### src/rtl/timer_sched_pkg.sv
// Shared types and defaults for the timer scheduler block.
// Latency: n/a (types and constants only).
// Backpressure: n/a.
package timer_sched_pkg;

    typedef enum logic [1:0] {
        IDLE    = 2'd0,
        RUN     = 2'd1,
        RELEASE = 2'd2
    } sched_state_t;

    localparam int NUM_REQ_DEF = 3;

endpackage : timer_sched_pkg

### src/rtl/rr_pick.sv
// Round-robin priority picker: first set request strictly after ptr, wrapping.
// Latency: combinational.
// Backpressure: none.
//
// Ports:
//   req      request vector
//   ptr      index of the last winner; search starts at ptr+1
//   gnt_oh   one-hot winner (zero if no request)
//   gnt_idx  winner index (valid only when vld)
//   vld      at least one request present
module rr_pick #(
    parameter int NUM_REQ = 3,
    parameter int PTR_W   = (NUM_REQ > 1) ? $clog2(NUM_REQ) : 1
) (
    input  logic [NUM_REQ-1:0] req,
    input  logic [PTR_W-1:0]   ptr,
    output logic [NUM_REQ-1:0] gnt_oh,
    output logic [PTR_W-1:0]   gnt_idx,
    output logic               vld
);

    localparam logic [PTR_W-1:0] LAST = PTR_W'(NUM_REQ - 1);

    logic [PTR_W-1:0] idx;

    // Walk the candidates in priority order ptr+1, ptr+2, ... ptr; the
    // last one visited is ptr itself, so the previous owner ranks lowest.
    always_comb begin
        gnt_oh  = '0;
        gnt_idx = '0;
        vld     = 1'b0;
        idx     = ptr;
        for (int i = 0; i < NUM_REQ; i++) begin
            idx = (idx == LAST) ? '0 : idx + 1'b1;
            if (!vld && req[idx]) begin
                vld         = 1'b1;
                gnt_oh[idx] = 1'b1;
                gnt_idx     = idx;
            end
        end
    end

endmodule : rr_pick

### src/rtl/timer.sv
// Fixed-duration cycle timer: done asserts after DURATION enabled edges.
// Latency: done is combinational from the count; count clears one edge after enable drops.
// Backpressure: none; the count saturates at DURATION while enable stays high.
//
// Ports:
//   clk, rst_n  clock, asynchronous active-low reset
//   enable      count while high, clear while low
//   done        count has reached DURATION
module timer #(
    parameter int DURATION = 100
) (
    input  logic clk,
    input  logic rst_n,
    input  logic enable,
    output logic done
);

    localparam int CNT_W = $clog2(DURATION + 1);
    localparam logic [CNT_W-1:0] TERM = CNT_W'(DURATION);

    logic [CNT_W-1:0] cnt_q;
    logic [CNT_W-1:0] cnt_d;

    always_comb begin
        cnt_d = cnt_q;
        if (!enable) begin
            cnt_d = '0;
        end else if (cnt_q != TERM) begin
            cnt_d = cnt_q + 1'b1;
        end
    end

    always_ff @(posedge clk or negedge rst_n) begin
        if (!rst_n) begin
            cnt_q <= '0;
        end else begin
            cnt_q <= cnt_d;
        end
    end

    assign done = (cnt_q == TERM);

endmodule : timer

### src/rtl/timer_scheduler.sv
// Round-robin sharing of one fixed-duration timer among NUM_REQ requesters.
// Latency: grant 1 edge after request in IDLE; expire pulse DURATION+1 edges after grant, grant drops 1 edge later.
// Backpressure: non-owner requests wait (as live levels) until IDLE; no queueing.
//
// Ports:
//   clk, rst_n  clock, asynchronous active-low reset
//   req_i       level requests, held until the matching expire/abort pulse
//   grant_o     one-hot (or zero) current timer owner
//   expire_o    one-cycle pulse: owner's timeout elapsed
//   abort_o     one-cycle pulse: owner dropped its request before expiry
//   busy_o      timer in use (state is not IDLE)
module timer_scheduler
    import timer_sched_pkg::*;
#(
    parameter int NUM_REQ  = NUM_REQ_DEF,
    parameter int DURATION = 100
) (
    input  logic               clk,
    input  logic               rst_n,
    input  logic [NUM_REQ-1:0] req_i,
    output logic [NUM_REQ-1:0] grant_o,
    output logic [NUM_REQ-1:0] expire_o,
    output logic [NUM_REQ-1:0] abort_o,
    output logic               busy_o
);

    localparam int PTR_W = (NUM_REQ > 1) ? $clog2(NUM_REQ) : 1;

    sched_state_t       state_q,  state_d;
    logic [NUM_REQ-1:0] grant_q,  grant_d;
    logic [NUM_REQ-1:0] expire_q, expire_d;
    logic [NUM_REQ-1:0] abort_q,  abort_d;
    logic [PTR_W-1:0]   ptr_q,    ptr_d;

    logic [NUM_REQ-1:0] pick_oh;
    logic [PTR_W-1:0]   pick_idx;
    logic               pick_vld;
    logic               tmr_en;
    logic               tmr_done;

    rr_pick #(
        .NUM_REQ (NUM_REQ),
        .PTR_W   (PTR_W)
    ) u_rr_pick (
        .req     (req_i),
        .ptr     (ptr_q),
        .gnt_oh  (pick_oh),
        .gnt_idx (pick_idx),
        .vld     (pick_vld)
    );

    // Timer runs only in RUN; the single low cycle in RELEASE clears it so
    // every grant times a full DURATION.
    assign tmr_en = (state_q == RUN);

    timer #(
        .DURATION (DURATION)
    ) u_timer (
        .clk    (clk),
        .rst_n  (rst_n),
        .enable (tmr_en),
        .done   (tmr_done)
    );

    always_comb begin
        state_d  = state_q;
        grant_d  = grant_q;
        ptr_d    = ptr_q;
        expire_d = '0;
        abort_d  = '0;
        case (state_q)
            IDLE: begin
                if (pick_vld) begin
                    grant_d = pick_oh;
                    ptr_d   = pick_idx;
                    state_d = RUN;
                end
            end
            RUN: begin
                // Expiry takes precedence over a same-cycle request drop.
                if (tmr_done) begin
                    expire_d = grant_q;
                    state_d  = RELEASE;
                end else if ((req_i & grant_q) == '0) begin
                    abort_d = grant_q;
                    state_d = RELEASE;
                end
            end
            RELEASE: begin
                grant_d = '0;
                state_d = IDLE;
            end
            default: begin
                grant_d = '0;
                state_d = IDLE;
            end
        endcase
    end

    always_ff @(posedge clk or negedge rst_n) begin
        if (!rst_n) begin
            state_q  <= IDLE;
            grant_q  <= '0;
            expire_q <= '0;
            abort_q  <= '0;
            ptr_q    <= PTR_W'(NUM_REQ - 1);
        end else begin
            state_q  <= state_d;
            grant_q  <= grant_d;
            expire_q <= expire_d;
            abort_q  <= abort_d;
            ptr_q    <= ptr_d;
        end
    end

    assign grant_o  = grant_q;
    assign expire_o = expire_q;
    assign abort_o  = abort_q;
    assign busy_o   = (state_q != IDLE);

endmodule : timer_scheduler

### config.mk
export PLATFORM = asap7
export DESIGN_NAME = timer_scheduler
export DESIGN_NICKNAME = d
export VERILOG_FILES = /design/src/rtl/timer_sched_pkg.sv /design/src/rtl/rr_pick.sv /design/src/rtl/timer.sv /design/src/rtl/timer_scheduler.sv
export SDC_FILE = /design/constraint.sdc
export NUM_CORES = 1
export LEC_CHECK = 0
export CAP_MARGIN = 20
export CORE_ASPECT_RATIO = 0.7
export CORE_MARGIN = 1.5
export CORE_UTILIZATION = 45
export CORNER = BC
export CTS_CLUSTER_SIZE = 40
export DETAILED_ROUTE_END_ITERATION = 12
export DONT_BUFFER_PORTS = 1
export GPL_TIMING_DRIVEN = 0
export PLACE_DENSITY = 0.61
export SLEW_MARGIN = 20
export SYNTH_ARGS = -nofsm -noshare
export SYNTH_HDL_FRONTEND = slang
export SYNTH_SLANG_ARGS = --single-unit
### constraint.sdc
# times in ps, capacitances in fF
create_clock -name clk -period 240 [get_ports clk]
set_clock_uncertainty 20 [all_clocks]
set_input_delay 0 -clock clk [delete_from_list [all_inputs] [get_ports clk]]
set_output_delay 0 -clock clk [all_outputs]
set_load 3 [all_outputs]
# Word level (Yosys, flattened, before mapping)
# Index checks and enable logic that the tools add are counted.
# word_totals
reg_bits,20
inputBits,5
output_inout_bits,10
word_cells,79
# classes
add_sub_neg,4
magnitude_cmp,6
n_eq_ne,9
n_mux,37
bitwise,4
n_reduce_logical,13
# ops
op,count
3-bit two-way mux,9
2-bit two-way mux,9
7-bit two-way mux,2
2-bit by 3-bit < comparator with 1-bit output (second input constant),3
1-bit two-way mux,9
7-bit by 1-bit adder with 7-bit output (second input constant),1
7-bit == test (second input constant),1
7-bit != test (second input constant),1
2-bit by 1-bit adder with 2-bit output (second input constant),3
1-bit binary-select mux with 2-bit select,3
1-bit demux with 2-bit select,3
2-bit == test (second input constant),3
2-bit by 1-bit >= comparator with 1-bit output (second input constant),3
3-bit bitwise OR,2
3-bit one-hot mux with 2 select lines,1
2-bit AND reduction,3
1-bit logical AND,5
2-bit != test (second input constant),2
2-bit one-hot mux with 2 select lines,1
3-bit AND,1
3-bit logical NOT,1
3-bit != test (second input constant),1
2-bit by 1-bit == test with 1-bit output (second input constant),1
1-bit logical NOT,2
other kinds (3),3

# Longest topological paths before layout
# Gate-level depths: netlist (run 1).
# depth
word_depth,14
ltp_mapped,4

# Hierarchy
# From an unflattened synthesis (run 1), not the netlist that was laid out.
# hier_totals
hier_cells,104
area_unflattened_um2,14.726
# modules_own_cells
module,instances,cells_per_inst,area_each_um2
timer_scheduler,1,57,8.398
timer,1,34,5.190
rr_pick,1,13,1.137

# Worst setup path after synthesis (run 1)
# Ideal clock, no wire load.
# synth_path
kind,flip-flop to flip-flop
startpoint,reg u_timer.cnt_q[0]
endpoint,reg u_timer.cnt_q[6]
arrival_time_ps,151.1
required_time_ps,205.4
slack_ps,54.3
path_stages_with_launch,5
cell_sequence,DFFASRHQNx1 > OR5x1 > OR2x2 > XOR2x2 > AND2x4
# synth_via
elab_chain_len,3
word_cells_on_any_way,5
# synth_lines
item,line_no,rtl
start: declaration,timer.sv:21,logic [CNT_W-1:0] cnt_q;
start signal: assignment,timer.sv:37,cnt_q <= cnt_d;
7-bit by 1-bit adder with 7-bit output,timer.sv:29,cnt_d = cnt_q + 1'b1;
7-bit two-way mux,timer.sv:28,end else if (cnt_q != TERM) begin
7-bit two-way mux,timer.sv:26,if (!enable) begin
# Several ways; a longest one is shown, not always the timed one. The select of a mux whose other input is x is not followed.
# A chain may end at the register's enable or synchronous reset.

# Worst setup path after layout (run 1)
# Ends and elaborated chain as after synthesis.

==> summary.txt, run 1 <==
Worst setup path
  • Top delay family on crit path: simple AND/OR/NAND/NOR gates
  • Crit-path slowest cell: DFFASRHQNx1
  • WP data arrival: 199 ps
  • Worst Path Max Fanout: 6
  • CP required: 244 ps
  • CP Buf/Inv Count: 0
  • CP peak stage delay: 60 ps
  • Crit. End Element: register
  • Critical path type: reg -> reg
  • Crit-path cells: OR5x1, OR2x2, XOR2x2, AND2x4
  • Worst setup SP type: register

Timing
  • Slew @ Worst Pin: approximately 63 ps
  • RSZ-0062 raised after global routing: no
  • Setup violators final: 0
  • Hold Fails Final Rpt: 0
  • Crit share post-route: 0.814
  • Slew HR: 0.802
  • Worst Hold Margin: ~6.4 ps
  • Setup TNS: 0 ps
  • Fmax: 5120 MHz
  • Post-route minimum period: 195 ps
  • Max-slew violation count: 0

Floorplan
  • Die X: 9.53 um
  • Total Die Area: about 70 sq um
  • Die height: 7.57 um
  • Number of core rows: 16
  • Initial Util: 0.479
  • Top Ports: 15
  • Core ar.: 28.0 sq um

Cells and area
  • Most frequent cells in the layout: 29 x BUFx2, 20 x INVx1, 20 x DFFASRHQNx1, 20 x TIEHIx1, 8 x AND3x1
  • P&R area growth vs syn: 29.5%
  • Layout Utilization: 0.620
  • Commonest non-fill, non-tap cell in the layout: BUFx2
  • Final Net Count: 144
  • Ratio of cells with drive above 1 in the final layout: 0.297
  • ANT cells: 0

Job
  • Maximum Capacitance Violations: 0

Placed design
  • IO Port Bufs: 0
  • GP Congestion: 0.470
  • HPWL Detailed: 168 um

Detailed routing
  • Drt pass-1 iters: 2
  • Drt drc: 0
  • Routed WL: 236 um
  • Highest routed layer: M5
  • DR WL/cell: 1.39 um
  • Final ANT Viol Nets: 0
  • DR iter-0 viols: 11
  • M2 Wirelength: 97 um
  • Vias: 948
  • Via/cell ratio: 5.58
  • M4 WL post-DR: approximately 20 um
  • DR WL M3: 110 um

Global route
  • First-pass GRT wire length: 404 um
  • Grt ovf: 0
  • Total GRT Usage: 0.0450
  • Largest net degree at the start of global routing: 21
  • Vias in the first global route: 913

Pwr
  • Maximum vdd drop: 3680 uV
  • Overall power: 405 uW
  • Leak Pwr: 0.00683 uW
  • Power Density: 23300 nW/um^2

Synth
  • Largest family of logic cells by synthesized area: simple AND/OR/NAND/NOR gates
  • Post-synthesis simple-gate area fraction: 0.205
  • Sequential-to-total area share from yosys stat: 0.565
  • Yosys cell types: 22
  • Gate Count Post-Synth: between 80 and 90
  • Compound-Gate Fraction of Synth Area: 0.137
  • Area share of fa/ha/maj cells after synthesis: 0
  • Flops & latches, synth: 20
  • Syn. warnings: 1
  • Post-synthesis xor/xnor area fraction: 0.0239
  • Synthesized cell area: 13.4 sq um
  • Syn Area/Cell: 0.151 sq um

CTS
  • Worst skew pair latency: 36 ps
  • Root Driver: BUFx2
  • CTS tree: done
  • H-tree depth: 1
  • Setup bufs post-CTS: 0
  • CTS sink cnt: 20
  • Clock buffer count from CTS: 3
  • Reg clk slew, reported paths: around 26 ps
  • Clock Tree Buf Depth: 2

Run status
  • Outcome: complete, no violations

Worst hold path
  • Hold Path Class: in -> async
-- metrics by stage --
step           setup slack (ps)  cells  area [sq um]
3_5_place_dp               48.7    140          15.2
3_3_place_gp               48.4    140          15.2
2_1_floorplan              54.3    108          14.2
4_1_cts                    44.3    170          17.4
6_report                   44.7    170          17.4
5_1_grt                    43.2    170          17.4
-- worst paths after layout --
kind,start,endpoint,slack (ps),cells past startpoint
max,u_timer.cnt_q[0],u_timer.cnt_q[6],45,4
min,rst_n,grant_o[2],6,6
max reg2reg,u_timer.cnt_q[0],u_timer.cnt_q[6],45,4
min reg2reg,grant_o[1],expire_o[1],20,1
max in group asynchronous,rst_n,ptr_q[1],159,6
min in group clk,req_i[1],ptr_q[0],8,6
-- power breakdown --
group	switching, uW	internal, uW
registers	34.7	132
logic	94.8	82.0
clock network	41.3	19.4
total	171	234
-- layout make-up --
cell class | instances | area [sq um]
clock buffer | 3 | 0.219
clock inverter | 1 | 0.0729
fill | 163 | 10.6
inverter | 20 | 0.875
multi-input combinational | 48 | 4.91
sequential | 20 | 7.58
tap | 32 | 0.933
tie | 20 | 0.875
timing repair buffer | 26 | 1.90
-- cell families (layout without fill, tap and decap cells) --
| group | count (synthesis) | after routing |
|---|---|---|
| flip-flops | 20 | 20 |
| XOR/XNOR | 2 | 2 |
| buffers and inverters | 20 | 50 |
| other | 1 | 20 |
| AO/OA/AOI/OAI | 16 | 16 |
| AND/OR/NAND/NOR | 30 | 30 |
-- synth_stat cells --
library cell,instances,share of area
OAI21x1,1,0.0087
NOR2x1,4,0.026
AO21x1,5,0.033
TIEHIx1,1,0.0033
AND4x1,1,0.0076
OA222x2,1,0.013
AOI21x1,3,0.026
OA21x2,1,0.0076
XOR2x2,2,0.024
AND2x4,1,0.011
NAND2x1,4,0.026
OR5x1,1,0.0087
INVx1,20,0.065
OR4x1,2,0.015
AO32x1,3,0.026
AO22x1,1,0.0098
DFFASRHQNx1,20,0.57
OR2x2,3,0.020
AND2x2,3,0.020
OR3x1,3,0.020
AOI211x1,1,0.013
AND3x1,8,0.052
-- flip-flops by register name, summed over array words and instances, names as in the netlist --
name / flops
abort_o: 3
expire_o: 3
grant_o: 3
ptr_q: 2
state_q: 2
u_timer.cnt_q: 7
-- timing repair --
item                                   in CTS  in global routing
gates resized for setup                     0                  0
hold buffers                               26                  0
endpoints found under the hold margin      30                  0
-- worst reg2reg max path, stage delays in order (launching register included) --
cell and delay (ps):
DFFASRHQNx1 60, OR5x1 44, OR2x2 22, XOR2x2 25, AND2x4 13
-- routing by layer --
layer,vias up,global-route usage
M4,14,0.0223
M1,370,-
M3,47,0.0843
M2,517,0.0980
M5,0,0.0170
M6,0,0
M7,-,0
Note: power is estimated with default switching activity, not from simulation.
==> inputs of run 2 (changes only) <==
--- a/config.mk
+++ b/config.mk
@@ -14,7 +14,7 @@
 export DETAILED_ROUTE_END_ITERATION = 12
 export DONT_BUFFER_PORTS = 1
 export GPL_TIMING_DRIVEN = 0
-export PLACE_DENSITY = 0.61
+export PLACE_DENSITY = 0.63
 export SLEW_MARGIN = 20
 export SYNTH_ARGS = -nofsm -noshare
 export SYNTH_HDL_FRONTEND = slang
==> constraint.sdc (replaced) <==
# times in ps, capacitances in fF
create_clock -name clk -period 165 [get_ports clk]
set_clock_uncertainty 20 [all_clocks]
set_input_delay 0 -clock clk [delete_from_list [all_inputs] [get_ports clk]]
set_output_delay 0 -clock clk [all_outputs]
set_load 3 [all_outputs]
==> summary.txt, run 2 (synthesis results as in run 1) <==
Worst setup path
  • Crit. End Element: register
  • Critical path type: reg -> reg
  • CP Buf/Inv Count: 0 (unchanged)
  • Top delay family on crit path: simple AND/OR/NAND/NOR gates
  • CP required: 167 ps (-76 ps)
  • CP peak stage delay: 49 ps (-11 ps)
  • WP data arrival: 179 ps (-20 ps)
  • Worst Path Max Fanout: 2 (-4)
  • Crit-path cells: OR5x1, OR2x2, XOR2x2, AND2x4
  • Crit-path slowest cell: DFFASRHQNx1
  • Worst setup SP type: register

Floorplan
  • Die X: 9.53 um (unchanged)
  • Initial Util: 0.479 (unchanged)
  • Number of core rows: 16 (unchanged)
  • Top Ports: 15 (unchanged)
  • Die height: 7.57 um (unchanged)
  • Total Die Area: 72.1 sq um (unchanged)
  • Core ar.: 28.0 sq um (unchanged)

Cells and area
  • Largest register FFs: 7 (unchanged)
  • P&R area growth vs syn: 37.3%
  • Most frequent cells in the layout: 26 x BUFx2, 20 x DFFASRHQNx1, 20 x TIEHIx1, 17 x INVx1, 14 x BUFx3
  • Layout Utilization: 0.658 (+0.0375)
  • ANT cells: 0 (unchanged)
  • Commonest non-fill, non-tap cell in the layout: BUFx2
  • Ratio of cells with drive above 1 in the final layout: 0.369 (+0.0720)
  • Fill count: 139 (-15%)
  • Final Net Count: 155 (+7.6%)
  • Finished Layout Cells: 181 (+6.5%)
  • Register with the most flip-flops: u_timer.cnt_q

Pwr
  • Maximum vdd drop: 7330 uV (+99%)
  • Overall power: 611 uW (+51%)
  • Leak Pwr: 0.00850 uW (+24%)
  • Reg power frac: 0.381 (-0.032)
  • Net Switching: 256 uW (+50%)
  • Comb power frac: 0.476 (+0.039)
  • Power Density: 33200 nW/um^2 (+42%)
  • Clk pwr share: 0.143 (-0.007)
  • Internal: 355 uW (+52%)
  • Switching part of the total power: 0.420 (-0.00288)

Timing
  • Slew @ Worst Pin: 63.8 ps (+0.428 ps)
  • Setup violators final: 12 (+12)
  • Crit share post-route: 1.07 (+0.257)
  • Slew HR: 0.801 (-0.00134)
  • Post-route minimum period: 177 ps (-18.6 ps)
  • Max-slew violation count: 0 (unchanged)
  • Final WS setup: -11.6 ps (-56.4 ps)
  • Setup TNS: -67.1 ps (-67.1 ps)
  • Fmax: 5660 MHz (+11%)
  • RSZ-0062 raised after global routing: yes
  • Hold Fails Final Rpt: 0 (unchanged)

Global route
  • Total GRT Usage: 0.0493 (+0.00427)
  • First-pass GRT wire length: 447 um (+11%)
  • M4 usage: 0.0223 (unchanged)
  • Global Route M2 Usage: 0.110 (+0.0122)
  • M3 Track Usage GR: 0.0939 (+0.00956)
  • Largest net degree at the start of global routing: 21 (unchanged)
  • Vias in the first global route: 969 (+6.1%)
  • Grt ovf: 0 (unchanged)
  • Top Usage Layer GRT: M2

Detailed routing
  • Drt pass-1 iters: 2 (unchanged)
  • Drt drc: 0 (unchanged)
  • DR iter-0 viols: 22 (+11)
  • Routed WL: 278 um (+18%)
  • Vias: 1039 (+9.6%)
  • Final ANT Viol Nets: 0 (unchanged)
  • Via/cell ratio: 5.74 (+2.9%)
  • DR WL/cell: 1.54 um (+11%)

CTS
  • CTS tree: done
  • Root Driver: BUFx2
  • CTS sink cnt: 20 (unchanged)
  • H-tree depth: 1 (unchanged)
  • Reg clk slew, reported paths: 27 ps (about the same)
  • Clock buffer count from CTS: 3 (unchanged)
  • Worst skew pair latency: 35 ps (about the same)
  • Clock Tree Buf Depth: 2 (unchanged)

Placed design
  • HPWL Detailed: 168 um (+0.42%)
  • DP Cell Count: 140 (unchanged)
  • Dpl ws: -24.2 ps (-72.9 ps)
  • GP Congestion: 0.471 (about the same)
  • IO Port Bufs: 0 (unchanged)

Worst hold path
  • Hold Path Class: in -> reg

Run status
  • Outcome: complete, but fails checks
  • Violated checks: negative setup slack

Job
  • Maximum Capacitance Violations: 0 (unchanged)
-- run 2: cell types whose count changed in the layout (fill, tap and decap cells not counted), sizes merged --
cell	change
BUF	+11
-- run 2: repair_timing --
action,CTS,global route
pin swaps,3,6
hold buffers,23,0
hold endpoints to repair,30,0
endpoints found under the setup margin,14,10
setup buffers,12,2
resized for setup,2,1
-- run 2: power by group through the flow --
stage / clock [uW] / sequential [uW] / combinational (uW)
finish: 87.7 / 233 / 291
global route: 94.8 / 235 / 302
CTS: 89.8 / 233 / 273
detailed placement: 0 / 247 / 210
global placement: 0 / 246 / 208
floorplan: 0 / 242 / 191
-- run 2: cell type report --
cell class | instances | area, sq um | area share
Sequential cell | 20 | 7.58 | 0.412
Multi-Input combinational cell | 48 | 4.91 | 0.267
Timing Repair Buffer | 37 | 2.90 | 0.158
Tap cell | 32 | 0.933 | 0.0507
Inverter | 20 | 0.919 | 0.0499
Tie cell | 20 | 0.875 | 0.0475
Clock buffer | 3 | 0.219 | 0.0119
Clock inverter | 1 | 0.0729 | 0.00396
-- run 2: final timing paths --
check | from | end | slack (ps) | cells past startpoint
worst max-delay path | u_timer.cnt_q[1] | u_timer.cnt_q[6] | -12 | 4
worst min-delay path | req_i[1] | grant_o[1] | 7 | 6
worst max register to register | u_timer.cnt_q[1] | u_timer.cnt_q[6] | -12 | 4
worst min register to register | grant_o[2] | expire_o[2] | 20 | 1
max in group asynchronous | rst_n | ptr_q[1] | 80 | 6
min in group asynchronous | rst_n | abort_o[0] | 9 | 6
-- run 2: per-stage QoR --
stage / instance area [sq um] / hold WS, ps
after global routing: 18.4 / 7.34
after detailed placement: 15.2 / -36.8
after floorplan: 14.2 / -45.8
final: 18.4 / 6.69
after global placement: 15.2 / -37.8
after CTS: 18.2 / 5.39
-- run 2: routing by layer --
metal	up-vias	wire length (um)
M7	-	0
M3	64	132
M6	0	0
M5	0	10
M1	392	-
M2	571	108
M4	12	26
-- run 2: worst reg2reg max path: cells and delay by family (launching register included) --
| family | cells | stage delay, ps |
|---|---|---|
| XOR/XNOR | 1 | 24 |
| flip-flops | 1 | 49 |
| AND/OR/NAND/NOR | 3 | 71 |
==> inputs of run 3 (changes only) <==
--- a/config.mk
+++ b/config.mk
@@ -5,7 +5,7 @@
 export SDC_FILE = /design/constraint.sdc
 export NUM_CORES = 1
 export LEC_CHECK = 0
-export CAP_MARGIN = 20
+export CAP_MARGIN = 5
 export CORE_ASPECT_RATIO = 0.7
 export CORE_MARGIN = 1.5
 export CORE_UTILIZATION = 45
@@ -15,6 +15,7 @@
 export DONT_BUFFER_PORTS = 1
 export GPL_TIMING_DRIVEN = 0
 export PLACE_DENSITY = 0.63
+export SETUP_SLACK_MARGIN = 40.0
 export SLEW_MARGIN = 20
 export SYNTH_ARGS = -nofsm -noshare
 export SYNTH_HDL_FRONTEND = slang
==> summary.txt, run 3 (synthesis results as in run 1) <==
Global route
  • Vias in the first global route: 954 (-1.5%)
  • First-pass GRT wire length: 472 um (+5.6%)
  • Grt ovf: 0 (unchanged)
  • Largest net degree at the start of global routing: 21 (unchanged)
  • Total GRT Usage: 0.0517 (+0.00245)

Timing
  • Slew HR: 0.803 (+0.00223)
  • Final WS setup: -10.1 ps (+1.48 ps)
  • Post-route minimum period: 175 ps (-1.48 ps)
  • Max-slew violation count: 0 (unchanged)
  • Crit share post-route: 1.06 (-0.00898)
  • Setup violators final: 8 (-4)
  • Fmax: 5710 MHz (+0.85%)
  • Slew @ Worst Pin: 63.1 ps (-0.715 ps)
  • Hold Fails Final Rpt: 0 (unchanged)
  • RSZ-0062 raised after global routing: yes

CTS
  • Worst skew pair latency: 35 ps (about the same)
  • CTS tree: done
  • Root Driver: BUFx2
  • H-tree depth: 1 (unchanged)
  • Clock Tree Buf Depth: 2 (unchanged)
  • Reg clk slew, reported paths: 26 ps (about the same)
  • CTS sink cnt: 20 (unchanged)
  • Clock buffer count from CTS: 3 (unchanged)

Worst setup path
  • Worst setup path start: u_timer.cnt_q[1]
  • Worst setup SP type: register
  • R2r setup slk: -10 ps (about the same)
  • WP data arrival: 178 ps (about the same)
  • Critical path type: reg -> reg
  • CP required: 168 ps (about the same)
  • Worst Path Max Fanout: 2 (unchanged)
  • Worst r2r src: u_timer.cnt_q[1]
  • Cells on worst reg2reg path: 4 (unchanged)
  • Crit. End Element: register

Floorplan
  • Total Die Area: 72.1 sq um (unchanged)
  • Number of core rows: 16 (unchanged)
  • Die height: 7.57 um (unchanged)
  • Initial Util: 0.479 (unchanged)
  • Die X: 9.53 um (unchanged)
  • Core ar.: 28.0 sq um (unchanged)
  • Top Ports: 15 (unchanged)

Detailed routing
  • Via/cell ratio: 5.78 (+0.69%)
  • Drt drc: 0 (unchanged)
  • Vias: 1052 (+1.3%)
  • DR iter-0 viols: 21 (-4.5%)
  • Routed WL: 289 um (+4.0%)
  • Final ANT Viol Nets: 0 (unchanged)
  • Drt pass-1 iters: 2 (unchanged)
  • DR WL/cell: 1.59 um (+3.4%)

Cells and area
  • Largest register FFs: 7 (unchanged)
  • Final Net Count: 156 (+0.65%)
  • P&R area growth vs syn: 41.2%
  • ANT cells: 0 (unchanged)
  • Commonest non-fill, non-tap cell in the layout: BUFx2
  • Most frequent cells in the layout: 24 x BUFx2, 20 x DFFASRHQNx1, 20 x TIEHIx1, 14 x BUFx3, 11 x INVx1
  • Register with the most flip-flops: u_timer.cnt_q
  • Finished Layout Cells: 182 (+0.55%)
  • Ratio of cells with drive above 1 in the final layout: 0.420 (+0.0509)

Placed design
  • IO Port Bufs: 0 (unchanged)
  • DP Cell Count: 140 (unchanged)
  • GP Congestion: 0.471 (unchanged)
  • HPWL Detailed: 171 um (+1.8%)

Pwr
  • Maximum vdd drop: 6860 uV (-6.5%)
  • Power Density: 34900 nW/um^2 (+5.1%)
  • Overall power: 661 uW (+8.1%)
  • Leak Pwr: 0.00921 uW (+8.4%)

Worst hold path
  • Hold Path Class: in -> async

Run status
  • Violated checks: negative setup slack
  • Outcome: complete, but fails checks

Job
  • Maximum Capacitance Violations: 0 (unchanged)
## run 3: changes by cell type in the layout (fill, tap and decap cells not counted), sizes merged
cell,change
BUF,+1
## run 3: per-stage QoR
stage                     setup TNS, ps   util  setup slack, ps  area (sq um)  hold WS [ps]
after floorplan                   -17.3      -            -17.3          14.3         -45.8
after global placement            -43.4  0.543            -23.2          15.2         -37.9
after detailed placement          -46.2  0.543            -22.6          15.2         -38.7
after CTS                         -47.2  0.667            -9.55          18.7          6.37
after global routing              -76.3  0.677            -12.2          18.9          6.51
final                             -61.3  0.677            -10.1          18.9          8.16
## run 3: timing repair
action                                  4_1_cts  5_1_grt
pin swaps                                    16       10
endpoints found under the hold margin        30        0
setup buffers                                15        2
hold buffers                                 21        0
resized for setup                            13        3
endpoints found under the setup margin       24       24
## run 3: worst max-delay path, cell delays in order (launching register included)
cell and delay (ps):
DFFASRHQNx1 48, OR5x1 38, OR2x2 20, XOR2x2 24, AND2x4 13
## run 3: worst paths after layout
check	to
max in group asynchronous	ptr_q[1]
max	u_timer.cnt_q[6]
min	u_timer.cnt_q[4]
max reg2reg	u_timer.cnt_q[6]
min reg2reg	expire_o[2]
min in group clk	ptr_q[1]
## run 3: area by class of cell
| cell class | instances | area (sq um) |
|---|---|---|
| sequential | 20 | 7.58 |
| clock buffer | 3 | 0.219 |
| tie | 20 | 0.875 |
| inverter | 20 | 1.04 |
| tap | 32 | 0.933 |
| multi-input combinational | 48 | 5.03 |
| fill | 140 | 9.05 |
| clock inverter | 1 | 0.0729 |
| timing repair buffer | 38 | 3.19 |
## run 3: power breakdown
group	switching [uW]	internal, uW	leakage, uW
combinational	176	163	0.00695
sequential	41.5	192	0.00208
clock	59.2	28.2	0.000179
## run 3: layer usage
layer,vias up,routed length [um],share of wire,GRT usage
M7,-,0,0,0
M6,0,0,0,0
M1,394,-,-,-
M3,69,150,0.52,0.107
M5,0,6,0.021,0.0106
M2,578,100,0.35,0.107
M4,11,31,0.11,0.0269
